$ cat config.mk
export PLATFORM = ihp-sg13g2
export DESIGN_NAME = axi_fifo_wr_master
export DESIGN_NICKNAME = d
export VERILOG_FILES = /design/src/rtl/axi_fifo_wr_master.sv
export SDC_FILE = /design/constraint.sdc
export NUM_CORES = 1
export LEC_CHECK = 0
export BUFFER_PORTS_ARGS = -buffer_cell sg13g2_buf_2
export CAP_MARGIN = 15
export CORE_ASPECT_RATIO = 0.8
export CORE_MARGIN = 22
export CORE_UTILIZATION = 35
export CTS_CLUSTER_SIZE = 5
export DETAILED_ROUTE_END_ITERATION = 8
export PLACE_DENSITY = 0.59
export SYNTH_ARGS = -nofsm -noshare
export SYNTH_HDL_FRONTEND = slang
export SYNTH_SLANG_ARGS = --single-unit
$ cat constraint.sdc
create_clock -name clk_i -period 5.1 [get_ports clk_i]
set_input_delay 0.51 -clock clk_i [delete_from_list [all_inputs] [get_ports clk_i]]
set_output_delay 0.51 -clock clk_i [all_outputs]
set_load 0.03 [all_outputs]
$ cat src/rtl/axi_fifo_wr_master.sv
// rtl/axi_fifo_wr_master.sv - drains a FWFT FIFO onto AXI4 INCR write bursts, 4 KB safe
module axi_fifo_wr_master #(
   parameter int DATA_W    = 32,
   parameter int ADDR_W    = 32,
   parameter int ID_W      = 4,
   parameter int MAX_BURST = 16
) (
   input  logic                clk_i,
   input  logic                rst_i,
   input  logic                cmd_valid_i,
   output logic                cmd_ready_o,
   input  logic [ADDR_W-1:0]   cmd_addr_i,
   input  logic [15:0]         cmd_len_i,
   output logic                done_o,
   output logic                err_o,
   output logic                fifo_rd_en_o,
   input  logic [DATA_W-1:0]   fifo_dout_i,
   input  logic                fifo_empty_i,
   output logic [ID_W-1:0]     awid_o,
   output logic [ADDR_W-1:0]   awaddr_o,
   output logic [7:0]          awlen_o,
   output logic [2:0]          awsize_o,
   output logic [1:0]          awburst_o,
   output logic                awvalid_o,
   input  logic                awready_i,
   output logic [DATA_W-1:0]   wdata_o,
   output logic [DATA_W/8-1:0] wstrb_o,
   output logic                wlast_o,
   output logic                wvalid_o,
   input  logic                wready_i,
   input  logic [ID_W-1:0]     bid_i,
   input  logic [1:0]          bresp_i,
   input  logic                bvalid_i,
   output logic                bready_o
);
   localparam int BPB  = DATA_W / 8;
   localparam int SIZE = $clog2(BPB);

   typedef enum logic [2:0] {S_IDLE, S_CALC, S_AW, S_W, S_B, S_DONE} state_t;

   state_t            state_q, state_d;
   logic [ADDR_W-1:0] addr_q, addr_d;
   logic [15:0]       rem_q, rem_d;
   logic [ADDR_W-1:0] awaddr_q, awaddr_d;
   logic [7:0]        awlen_q, awlen_d;
   logic [8:0]        blen_q, blen_d;
   logic [7:0]        beat_q, beat_d;
   logic              err_q, err_d;

   logic [12:0] page_room, page_beats;
   logic [16:0] blen_c;
   logic        unused_bid;

   assign unused_bid = ^bid_i;

   // beats left before the next 4 KB page boundary; addr is beat aligned so this is >= 1
   assign page_room  = 13'd4096 - {1'b0, addr_q[11:0]};
   assign page_beats = page_room >> SIZE;

   always_comb begin
      blen_c = {1'b0, rem_q};
      if (blen_c > 17'(MAX_BURST)) blen_c = 17'(MAX_BURST);
      if (blen_c > {4'b0, page_beats}) blen_c = {4'b0, page_beats};
   end

   always_ff @(posedge clk_i or posedge rst_i) begin
      if (rst_i) begin
         state_q  <= S_IDLE;
         addr_q   <= '0;
         rem_q    <= '0;
         awaddr_q <= '0;
         awlen_q  <= '0;
         blen_q   <= '0;
         beat_q   <= '0;
         err_q    <= 1'b0;
      end else begin
         state_q  <= state_d;
         addr_q   <= addr_d;
         rem_q    <= rem_d;
         awaddr_q <= awaddr_d;
         awlen_q  <= awlen_d;
         blen_q   <= blen_d;
         beat_q   <= beat_d;
         err_q    <= err_d;
      end
   end

   always_comb begin
      state_d  = state_q;
      addr_d   = addr_q;
      rem_d    = rem_q;
      awaddr_d = awaddr_q;
      awlen_d  = awlen_q;
      blen_d   = blen_q;
      beat_d   = beat_q;
      err_d    = err_q;
      case (state_q)
         S_IDLE: begin
            if (cmd_valid_i) begin
               addr_d  = cmd_addr_i;
               rem_d   = cmd_len_i;
               err_d   = 1'b0;
               state_d = (cmd_len_i == 16'd0) ? S_DONE : S_CALC;
            end
         end
         S_CALC: begin
            blen_d   = 9'(blen_c);
            awaddr_d = addr_q;
            awlen_d  = 8'(blen_c - 17'd1);
            state_d  = S_AW;
         end
         S_AW: begin
            if (awready_i) begin
               beat_d  = 8'd0;
               state_d = S_W;
            end
         end
         S_W: begin
            if (wvalid_o && wready_i) begin
               if (wlast_o) state_d = S_B;
               else         beat_d  = beat_q + 8'd1;
            end
         end
         S_B: begin
            if (bvalid_i) begin
               err_d   = err_q | (bresp_i != 2'b00);
               addr_d  = addr_q + (ADDR_W'(blen_q) << SIZE);
               rem_d   = rem_q - 16'(blen_q);
               state_d = (rem_q == 16'(blen_q)) ? S_DONE : S_CALC;
            end
         end
         S_DONE:  state_d = S_IDLE;
         default: state_d = S_IDLE;
      endcase
   end

   // W channel is a straight combinational pass-through of the FIFO head
   always_comb begin
      cmd_ready_o  = (state_q == S_IDLE);
      done_o       = (state_q == S_DONE);
      err_o        = err_q;
      awid_o       = '0;
      awaddr_o     = awaddr_q;
      awlen_o      = awlen_q;
      awsize_o     = 3'(SIZE);
      awburst_o    = 2'b01;
      awvalid_o    = (state_q == S_AW);
      wdata_o      = fifo_dout_i;
      wstrb_o      = '1;
      wvalid_o     = (state_q == S_W) && !fifo_empty_i;
      wlast_o      = (state_q == S_W) && (beat_q == awlen_q);
      fifo_rd_en_o = wvalid_o && wready_i;
      bready_o     = (state_q == S_B);
   end
endmodule
==> impl_metrics.ini, run 1 <==
[final_layout]
final_common_cell = buf_2
final_cell_mix = buf_2, dfrbpq_1, o21ai_1, buf_1, nor2_1
drive_above_1_share_pct = 15.2
n_antenna_cell = 0
nNetsFinal = 1023
area_growth_pct = 10.4
fill_cells = 2242

[power]
powerDensity_nw_per_um2 = 287
power.switching_uw = 1340
p_total_uw = 3890
combPwrFrac_pct = 35.6
ir_drop_mv = 4.95
power_frac_seq_pct = 45.7
pwr-share-clk_pct = 18.7
p_sw_share_pct = 34.4
intPower_uw = 2550
power.leakage_uw = 1.39

[critical_path]
cp-end-kind = primary output
critPathTopFamily = simple AND/OR/NAND/NOR gates
cpPeakStageDelay_ns = 0.30
critPathKind = register to primary output
crit_path_start_kind = register
cp_num_cells = 6
reg2reg_depth = 11
path_buf_inv = 3
crit_chain = buf_1 -> nand3b_1 -> nor3_1 -> nand4_1 -> inv_1 -> buf_2
cp_slowest_cell = nand3b_1
crit_fanout = 6
cp.required_ns = 4.59
crit_arrival_ns = 1.71

[floorplanning]
taps = 0
start_util_pct = 35.3
die_width_um = 253
rows = 44
pin_count = 186
die_y_um = 212
fp.coreArea_um2 = 34800
die_area_um2 = 53600

[clock_tree]
cts_tree = built
clk_latency_ns = 0.31
htree_levels = 4
cts_root_buf = buf_8
clockBufferDepth = 2
hold_buffers = 0
postCtsSetupBuffers = 0
cts_resized = 0
clk_pin_slew_ns = 0.03
cts_inserted_buffers = 17
clock-sinks = 102

[global_route]
grt_max_degree = 17
grt_overflow = 0
grt_pass1_wl_mm = 44.1
grt_antenna_before_repair = 0
grt.total_usage_pct = 7.16
grt_pass1_vias = 6426

[sta]
max_freq_mhz = 451
fin_crit_sh_pct = 43.5
drv_fanout = 1
setup_violations = 0
slew_headroom_pct = 71.4
rsz0062_at_grt = false
final-hold-violation-count = 0
tns_ns = 0
worst_pin_slew_ns = 0.717
skew_ns = 0.00775
period_needed_ns = 2.22
drv_slew = 0

[routing]
vias = 6228
drt_iter0_markers = 309
wire_per_inst_um = 31.1
postRouteWirelength_mm = 29.2
avgViaCountPerCell = 6.64
firstDrtPassIters = 4
drc = 0
ant_nets = 0

[min_path]
hold_depth = 2
hp-class = register to register

[synthesis]
yosys_warnings = 1
synth_top_cells_by_area = dfrbpq_1, o21ai_1, buf_1
syn-cell-area_um2 = 12300
ys_seq_elements = 102
seq_area_frac_synth_pct = 40.7
ys_types = 39
yosys.area.top_type = dfrbpq_1
syn_area_per_cell_um2 = 14.7
yosys_most_used_dff = dfrbpq_1
netlist.area_leader.share_pct = 40.7
synth_cells = 838

[outcome]
outcome = complete, but fails checks
violations = fanout limit

[place]
numPortBuffers = 104
post-dp-hpwl_mm = 23.0
gp_congestion = 0.524

[job]
cap_violations = 0
## per-stage QoR
step	cell area (µm²)	hold WS (ns)	instances	setup WS [ns]	util, %
after global routing	13600	0.296	938	2.66	39.0
final	13600	0.282	938	2.88	39.0
after global placement	12800	0.273	911	2.98	36.7
after detailed placement	12800	0.275	911	2.95	36.7
after floorplan	12400	0.271	849	2.63	-
after CTS	13600	0.284	938	2.82	39.0
## power groups by stage
| stage | clock (µW) | combinational (µW) | sequential (µW) |
|---|---|---|---|
| finish | 727 | 1380 | 1780 |
| global route | 770 | 1530 | 1820 |
| CTS | 739 | 1390 | 1780 |
| detailed placement | 0 | 1380 | 1790 |
| global placement | 0 | 1370 | 1790 |
| floorplan | 0 | 1020 | 1820 |
## synth_stat cells (6+ instances only)
cell	count
buf_4	13
a22oi_1	26
a21oi_1	31
nor4_1	26
dfrbpq_1	102
buf_2	10
xnor2_1	12
a221oi_1	22
nand3_1	31
and4_1	6
inv_1	37
nor4_2	8
or2_1	9
nand2_1	58
mux2_1	30
or3_1	17
and2_1	17
nand4_1	17
nor2b_1	10
o21ai_1	78
nor2_1	72
buf_8	6
a21o_1	17
buf_1	89
nand2b_1	8
nor3_1	52
## worst paths after layout
path                                  start           end  slack (ns)
worst max-delay path             state_q[0]       wlast_o        2.88
worst min-delay path            awaddr_o[3]   awaddr_o[3]        0.28
worst max register to register    blen_q[0]    addr_q[13]        2.91
worst min register to register  awaddr_o[3]   awaddr_o[3]        0.28
max in group asynchronous             rst_i         err_o        3.69
min in group asynchronous             rst_i  awaddr_o[16]        0.66
## per-layer routing
metal | vias up | routed length, µm | GRT usage [%]
Metal5 | - | 66 | 0
Metal4 | 6 | 841 | 0.148
Metal3 | 154 | 13900 | 12.5
Metal2 | 2899 | 14400 | 16.4
Metal1 | 3169 | - | -
## layout make-up
class,count,area (µm²),share of cell area [%]
Multi-Input combinational cell,574,5930,43.8
Sequential cell,102,5000,36.8
Timing Repair Buffer,181,1500,11.1
Clock buffer,17,749,5.53
Inverter,41,230,1.70
Tie cell,13,94.3,0.696
Clock inverter,10,54.4,0.401
## cell families (layout without fill, tap and decap cells)
kind of cell	count (synthesis)	after routing	synth area share, %
buffers and inverters	160	249	10.9
muxes	30	30	4.43
xor gates and xnor gates	17	17	2.01
AOI/OAI and AO/OA	174	174	14.7
DFF	102	102	40.7
other	2	13	0.118
and+or+nand+nor	353	353	27.2
## registers in the layout, indices dropped and copies added, names as in the netlist
name,cells
state_q,3
err_o,1
beat_q,8
blen_q,5
awaddr_o,32
addr_q,32
awlen_o,5
rem_q,16
## worst register-to-register path, delay by kind of cell (launching register included)
family / cells / stage delay [ns]
AOI/OAI and AO/OA: 5 / 0.72
DFF: 1 / 0.18
and+or+nand+nor: 2 / 0.31
buffers and inverters: 4 / 0.85
No activity file was read; power rests on OpenSTA's default activity.
==> run 2: changes to the inputs <==
--- a/config.mk
+++ b/config.mk
@@ -5,6 +5,7 @@
 export SDC_FILE = /design/constraint.sdc
 export NUM_CORES = 1
 export LEC_CHECK = 0
+export ABC_AREA = 1
 export BUFFER_PORTS_ARGS = -buffer_cell sg13g2_buf_2
 export CAP_MARGIN = 15
 export CORE_ASPECT_RATIO = 0.8
@@ -12,7 +13,7 @@
 export CORE_UTILIZATION = 35
 export CTS_CLUSTER_SIZE = 5
 export DETAILED_ROUTE_END_ITERATION = 8
-export PLACE_DENSITY = 0.59
+export PLACE_DENSITY = 0.6
 export SYNTH_ARGS = -nofsm -noshare
 export SYNTH_HDL_FRONTEND = slang
 export SYNTH_SLANG_ARGS = --single-unit
==> constraint.sdc (replaced) <==
create_clock -name clk_i -period 2.1 [get_ports clk_i]
set_input_delay 0.21 -clock clk_i [delete_from_list [all_inputs] [get_ports clk_i]]
set_output_delay 0.21 -clock clk_i [all_outputs]
set_load 0.03 [all_outputs]
==> impl_metrics.ini, run 2 <==
[routing]
ant_nets = 0
drt_iter0_markers = 142
avgViaCountPerCell = 5.52
wl_metal2_mm = 11.5
firstDrtPassIters = 4
drc = 0
postRouteWirelength_mm = 24.1
wire_per_inst_um = 24.4
wl_metal3_mm = 12.3
wl_metal4_um = 383
vias = 5470

[sta]
slew_headroom_pct = 84.0
setup_violations = 0
final-hold-violation-count = 0
tns_ns = 0
max_freq_mhz = 483
worst_pin_slew_ns = 0.402
hold_slack_ns = 0.0735
skew_ns = 0.00547
fin_crit_sh_pct = 98.6
drv_fanout = 1
period_needed_ns = 2.07
drv_slew = 0
rsz0062_at_grt = true

[outcome]
violations = fanout limit
outcome = complete, but fails checks

[clock_tree]
clock-sinks = 102
clk_latency_ns = 0.30
cts_inserted_buffers = 17
clockBufferDepth = 2
htree_levels = 4
cts_root_buf = buf_8
cts_tree = built
clk_pin_slew_ns = 0.03

[synthesis]
synth.most_common_cell = dfrbpq_1
yosys-top-cells-count = dfrbpq_1, o21ai_1, inv_1
syn_area_per_cell_um2 = 13.9
netlist.area_leader.share_pct = 46.7
yosys_warnings = 1
ys_types = 27
syn-cell-area_um2 = 10700
synth_top_cells_by_area = dfrbpq_1, o21ai_1, a21oi_1
synth_cells = 771
yosys_most_used_dff = dfrbpq_1
seq_area_frac_synth_pct = 46.7
yosys.area.top_type = dfrbpq_1
ys_seq_elements = 102

[floorplanning]
rows = 41
taps = 0
pin_count = 186
die_area_um2 = 48000
die_y_um = 200
start_util_pct = 35.4
die_width_um = 240
fp.coreArea_um2 = 30300

[final_layout]
final_common_cell = buf_1
fill_cells = 1907
fin_area_um2 = 13300
final_cell_mix = buf_1, buf_2, inv_1, o21ai_1, dfrbpq_1
nNetsFinal = 1076
drive_above_1_share_pct = 18.6
final_util_pct = 43.9
n_antenna_cell = 0
area_growth_pct = 24.1

[critical_path]
crit_chain = inv_1 -> nand3_1 -> nor4_2 -> buf_1 -> buf_1 -> buf_1 -> buf_1 -> buf_1 -> buf_1 -> buf_1 -> buf_1 -> buf_1 -> buf_1 -> buf_1 -> buf_1 -> buf_1 -> buf_1 -> buf_1 -> buf_1 -> nand4_1 -> nand3_1 -> nor2_1 -> a21oi_1
path_buf_inv = 17
r2r_slack_ns = 0.03
critPathKind = register to register
critPathTopFamily = buffers and inverters
cp_slowest_cell = nor4_2
cp.required_ns = 2.28
cpMostUsedCell = buf_1
crit_path_start_kind = register
crit_fanout = 2
cp-end-kind = register
crit_arrival_ns = 2.25
cpPeakStageDelay_ns = 0.19

[place]
placed_area_um2 = 12100
post-dp-hpwl_mm = 19.1
numPortBuffers = 104
gp_congestion = 0.530

[global_route]
grt_overflow = 0
grt_antenna_before_repair = 0
grt_max_degree = 17
grt.total_usage_pct = 6.67
grt_pass1_wl_mm = 36.2
grt_pass1_vias = 5666

[job]
cap_violations = 0

[power]
p_sw_share_pct = 33.8
ir_drop_mv = 9.60
intPower_uw = 6510
powerDensity_nw_per_um2 = 740
power_frac_seq_pct = 43.8
power.switching_uw = 3330
combPwrFrac_pct = 38.4
power.leakage_uw = 1.12
pwr-share-clk_pct = 17.8

[min_path]
hp-class = input port to register
## run 2: timing repair
item / 4_1_cts / 5_1_grt
endpoints found under the setup margin: 5 / 25
resized for setup: 2 / 40
setup buffers: 1 / 28
hold buffers: 0 / 0
pin swaps: 0 / 15
## run 2: kinds of logic after synthesis
family	synth area share, %
other	0.136
muxes	0.678
AOI/OAI and AO/OA	19.3
xor gates and xnor gates	4.74
DFF	46.7
and+or+nand+nor	18.3
buffers and inverters	10.2
## run 2: worst register-to-register path, delay by kind of cell (launching register included)
| family | cells | stage delay, ns |
|---|---|---|
| compound gates | 1 | 0.06 |
| buf+inv | 17 | 1.18 |
| flops | 1 | 0.17 |
| simple gates | 5 | 0.53 |
## run 2: metrics by stage
| step | power [µW] | setup WS [ns] | instances |
|---|---|---|---|
| final | 9840 | 0.0299 | 991 |
| after floorplan | 6740 | -0.0239 | 782 |
| after global placement | 7930 | 0.0201 | 936 |
| after detailed placement | 7980 | 0.000362 | 936 |
| after global routing | 10500 | -0.251 | 991 |
| after CTS | 9780 | -0.000600 | 964 |
## run 2: power by group through the flow
| stage | sequential (µW) | combinational (µW) | clock [µW] |
|---|---|---|---|
| 4_1_cts | 4310 | 3690 | 1790 |
| 3_5_place_dp | 4330 | 3650 | 0 |
| 3_3_place_gp | 4320 | 3610 | 0 |
| 6_report | 4310 | 3780 | 1750 |
| 5_1_grt | 4390 | 4250 | 1870 |
| 2_1_floorplan | 4570 | 2170 | 0 |
## run 2: final cells by class
cell class / count / area (µm²) / share of cell area, %
tie: 13 / 94.3 / 0.710
multi-input combinational: 493 / 4740 / 35.6
sequential: 102 / 5000 / 37.6
clock buffer: 17 / 749 / 5.64
clock inverter: 10 / 54.4 / 0.410
timing repair buffer: 259 / 2110 / 15.9
inverter: 97 / 539 / 4.05
## run 2: final timing paths
check	from	to	cells past startpoint
setup reg to reg	rem_q[9]	state_q[2]	23
max in group asynchronous	rst_i	beat_q[0]	4
setup / recovery	rem_q[9]	state_q[2]	23
hold / removal	cmd_addr_i[0]	addr_q[0]	3
hold reg to reg	addr_q[14]	addr_q[14]	2
min in group asynchronous	rst_i	addr_q[31]	3
## run 2: metal layers
| metal | GRT usage (%) | part of all wire [%] | vias up |
|---|---|---|---|
| Metal2 | 14.2 | 47 | 2392 |
| Metal4 | 0.131 | 1.6 | 8 |
| Metal3 | 12.5 | 51 | 87 |
| Metal5 | 0 | 0.11 | - |
| Metal1 | - | - | 2983 |
==> run 3: changes to the inputs <==
--- a/config.mk
+++ b/config.mk
@@ -5,7 +5,7 @@
 export SDC_FILE = /design/constraint.sdc
 export NUM_CORES = 1
 export LEC_CHECK = 0
-export ABC_AREA = 1
+export ABC_AREA = 0
 export BUFFER_PORTS_ARGS = -buffer_cell sg13g2_buf_2
 export CAP_MARGIN = 15
 export CORE_ASPECT_RATIO = 0.8
@@ -13,7 +13,7 @@
 export CORE_UTILIZATION = 35
 export CTS_CLUSTER_SIZE = 5
 export DETAILED_ROUTE_END_ITERATION = 8
-export PLACE_DENSITY = 0.6
+export PLACE_DENSITY_LB_ADDON = 0.12
 export SYNTH_ARGS = -nofsm -noshare
 export SYNTH_HDL_FRONTEND = slang
 export SYNTH_SLANG_ARGS = --single-unit
==> impl_metrics.ini, run 3 (synthesis gave the netlist of run 1 again) <==
[outcome]
outcome = complete, but fails checks
violations = fanout limit

[clock_tree]
postCtsSetupBuffers = 0
clk_pin_slew_ns = 0.03
clockBufferDepth = 2
cts_root_buf = buf_8
cts_tree = built
htree_levels = 4
clk_latency_ns = 0.30
clock-sinks = 102
cts_resized = 0
cts_inserted_buffers = 17
hold_buffers = 0

[critical_path]
reg2reg_depth = 9
r2r_end = addr_q[21]
crit_fanout = 8
critPathTopFamily = simple AND/OR/NAND/NOR gates
crit_path_start_kind = register
crit_chain = nand3_1 -> a21oi_1 -> a21o_1 -> a221oi_1 -> buf_1 -> buf_1 -> nor3_1 -> and3_1 -> a221oi_1
path_buf_inv = 2
critPathKind = register to register
crit_arrival_ns = 2.00
cp.required_ns = 2.27
cp-end-kind = register
worstReg2RegStart = blen_q[1]
r2r_slack_ns = 0.27
cpPeakStageDelay_ns = 0.28
cp_slowest_cell = dfrbpq_1

[place]
post-dp-hpwl_mm = 23.6
placed_area_um2 = 12900
numPortBuffers = 104
gp_congestion = 0.515

[global_route]
busiest_layer = Metal2
grt_overflow = 0
grt_use_metal3_pct = 12.9
metal4_usage_pct = 0.0492
grt_pass1_wl_mm = 44.9
grt_pass1_vias = 6474
grt_antenna_before_repair = 0
grt.total_usage_pct = 7.34
grtUsagemetal2_pct = 16.8
grt_max_degree = 17

[sta]
rsz0062_at_grt = false
max_freq_mhz = 547
drv_fanout = 1
period_needed_ns = 1.83
hold_slack_ns = 0.0997
setup_violations = 0
drv_slew = 0
slew_headroom_pct = 73.7
tns_ns = 0
skew_ns = 0.00553
worst_pin_slew_ns = 0.660
fin_crit_sh_pct = 87.1
final-hold-violation-count = 0

[job]
cap_violations = 0

[floorplanning]
rows = 44
fp.coreArea_um2 = 34800
start_util_pct = 35.3
die_width_um = 253
die_y_um = 212
taps = 0
die_area_um2 = 53600
pin_count = 186

[power]
ir_drop_mv = 7.99
powerDensity_nw_per_um2 = 693
power.leakage_uw = 1.38

[final_layout]
final_cell_mix = buf_2, dfrbpq_1, buf_1, o21ai_1, nor2_1
area_growth_pct = 11.4
n_antenna_cell = 0
fin_area_um2 = 13700
nNetsFinal = 1036
drive_above_1_share_pct = 16.1
final_common_cell = buf_2

[routing]
drt_iter0_markers = 294
avgViaCountPerCell = 6.38
firstDrtPassIters = 5
vias = 6069
ant_nets = 0
postRouteWirelength_mm = 29.6
drc = 0
wire_per_inst_um = 31.1

[min_path]
hp-class = input port to register
min_to = addr_q[0]
hold_depth = 2
hp-start = cmd_addr_i[0]
run 3: power breakdown:
| part | internal, µW | switching, µW |
|---|---|---|
| clock | 1160 | 613 |
| combinational | 1270 | 2110 |
| sequential | 3800 | 539 |
run 3: per-layer routing:
metal,vias up,wire length [µm]
Metal1,3191,-
Metal2,2791,14900
Metal3,87,14200
Metal4,0,471
Metal5,-,0
run 3: how the worst max path moves through the flow:
stage	depth (start not counted)	start	endpoint	slack (ns)
2_1_floorplan	9	blen_q[0]	rem_q[9]	0.61
5_1_grt	6	state_q[2]	addr_q[30]	0.07
6_report	9	blen_q[1]	addr_q[21]	0.27
4_1_cts	5	state_q[2]	addr_q[1]	0.26
3_5_place_dp	5	state_q[2]	addr_q[1]	0.28
3_3_place_gp	5	state_q[2]	addr_q[1]	0.27
run 3: final cells by class:
cell class,count,area (µm²)
clock buffer,17,749
clock inverter,10,54.4
fill,2264,21100
inverter,41,232
multi-input combinational,574,5930
sequential,102,5000
tie,13,94.3
timing repair buffer,194,1630
run 3: metrics by stage:
step           worst slack, ns  utilization (%)  cells  total power, µW
2_1_floorplan            0.613                -    849             6900
3_3_place_gp             0.271             37.0    924             7790
6_report                 0.271             39.3    951             9490
3_5_place_dp             0.276             37.0    924             7770
5_1_grt                 0.0711             39.3    951            10100
4_1_cts                  0.255             39.3    951             9580
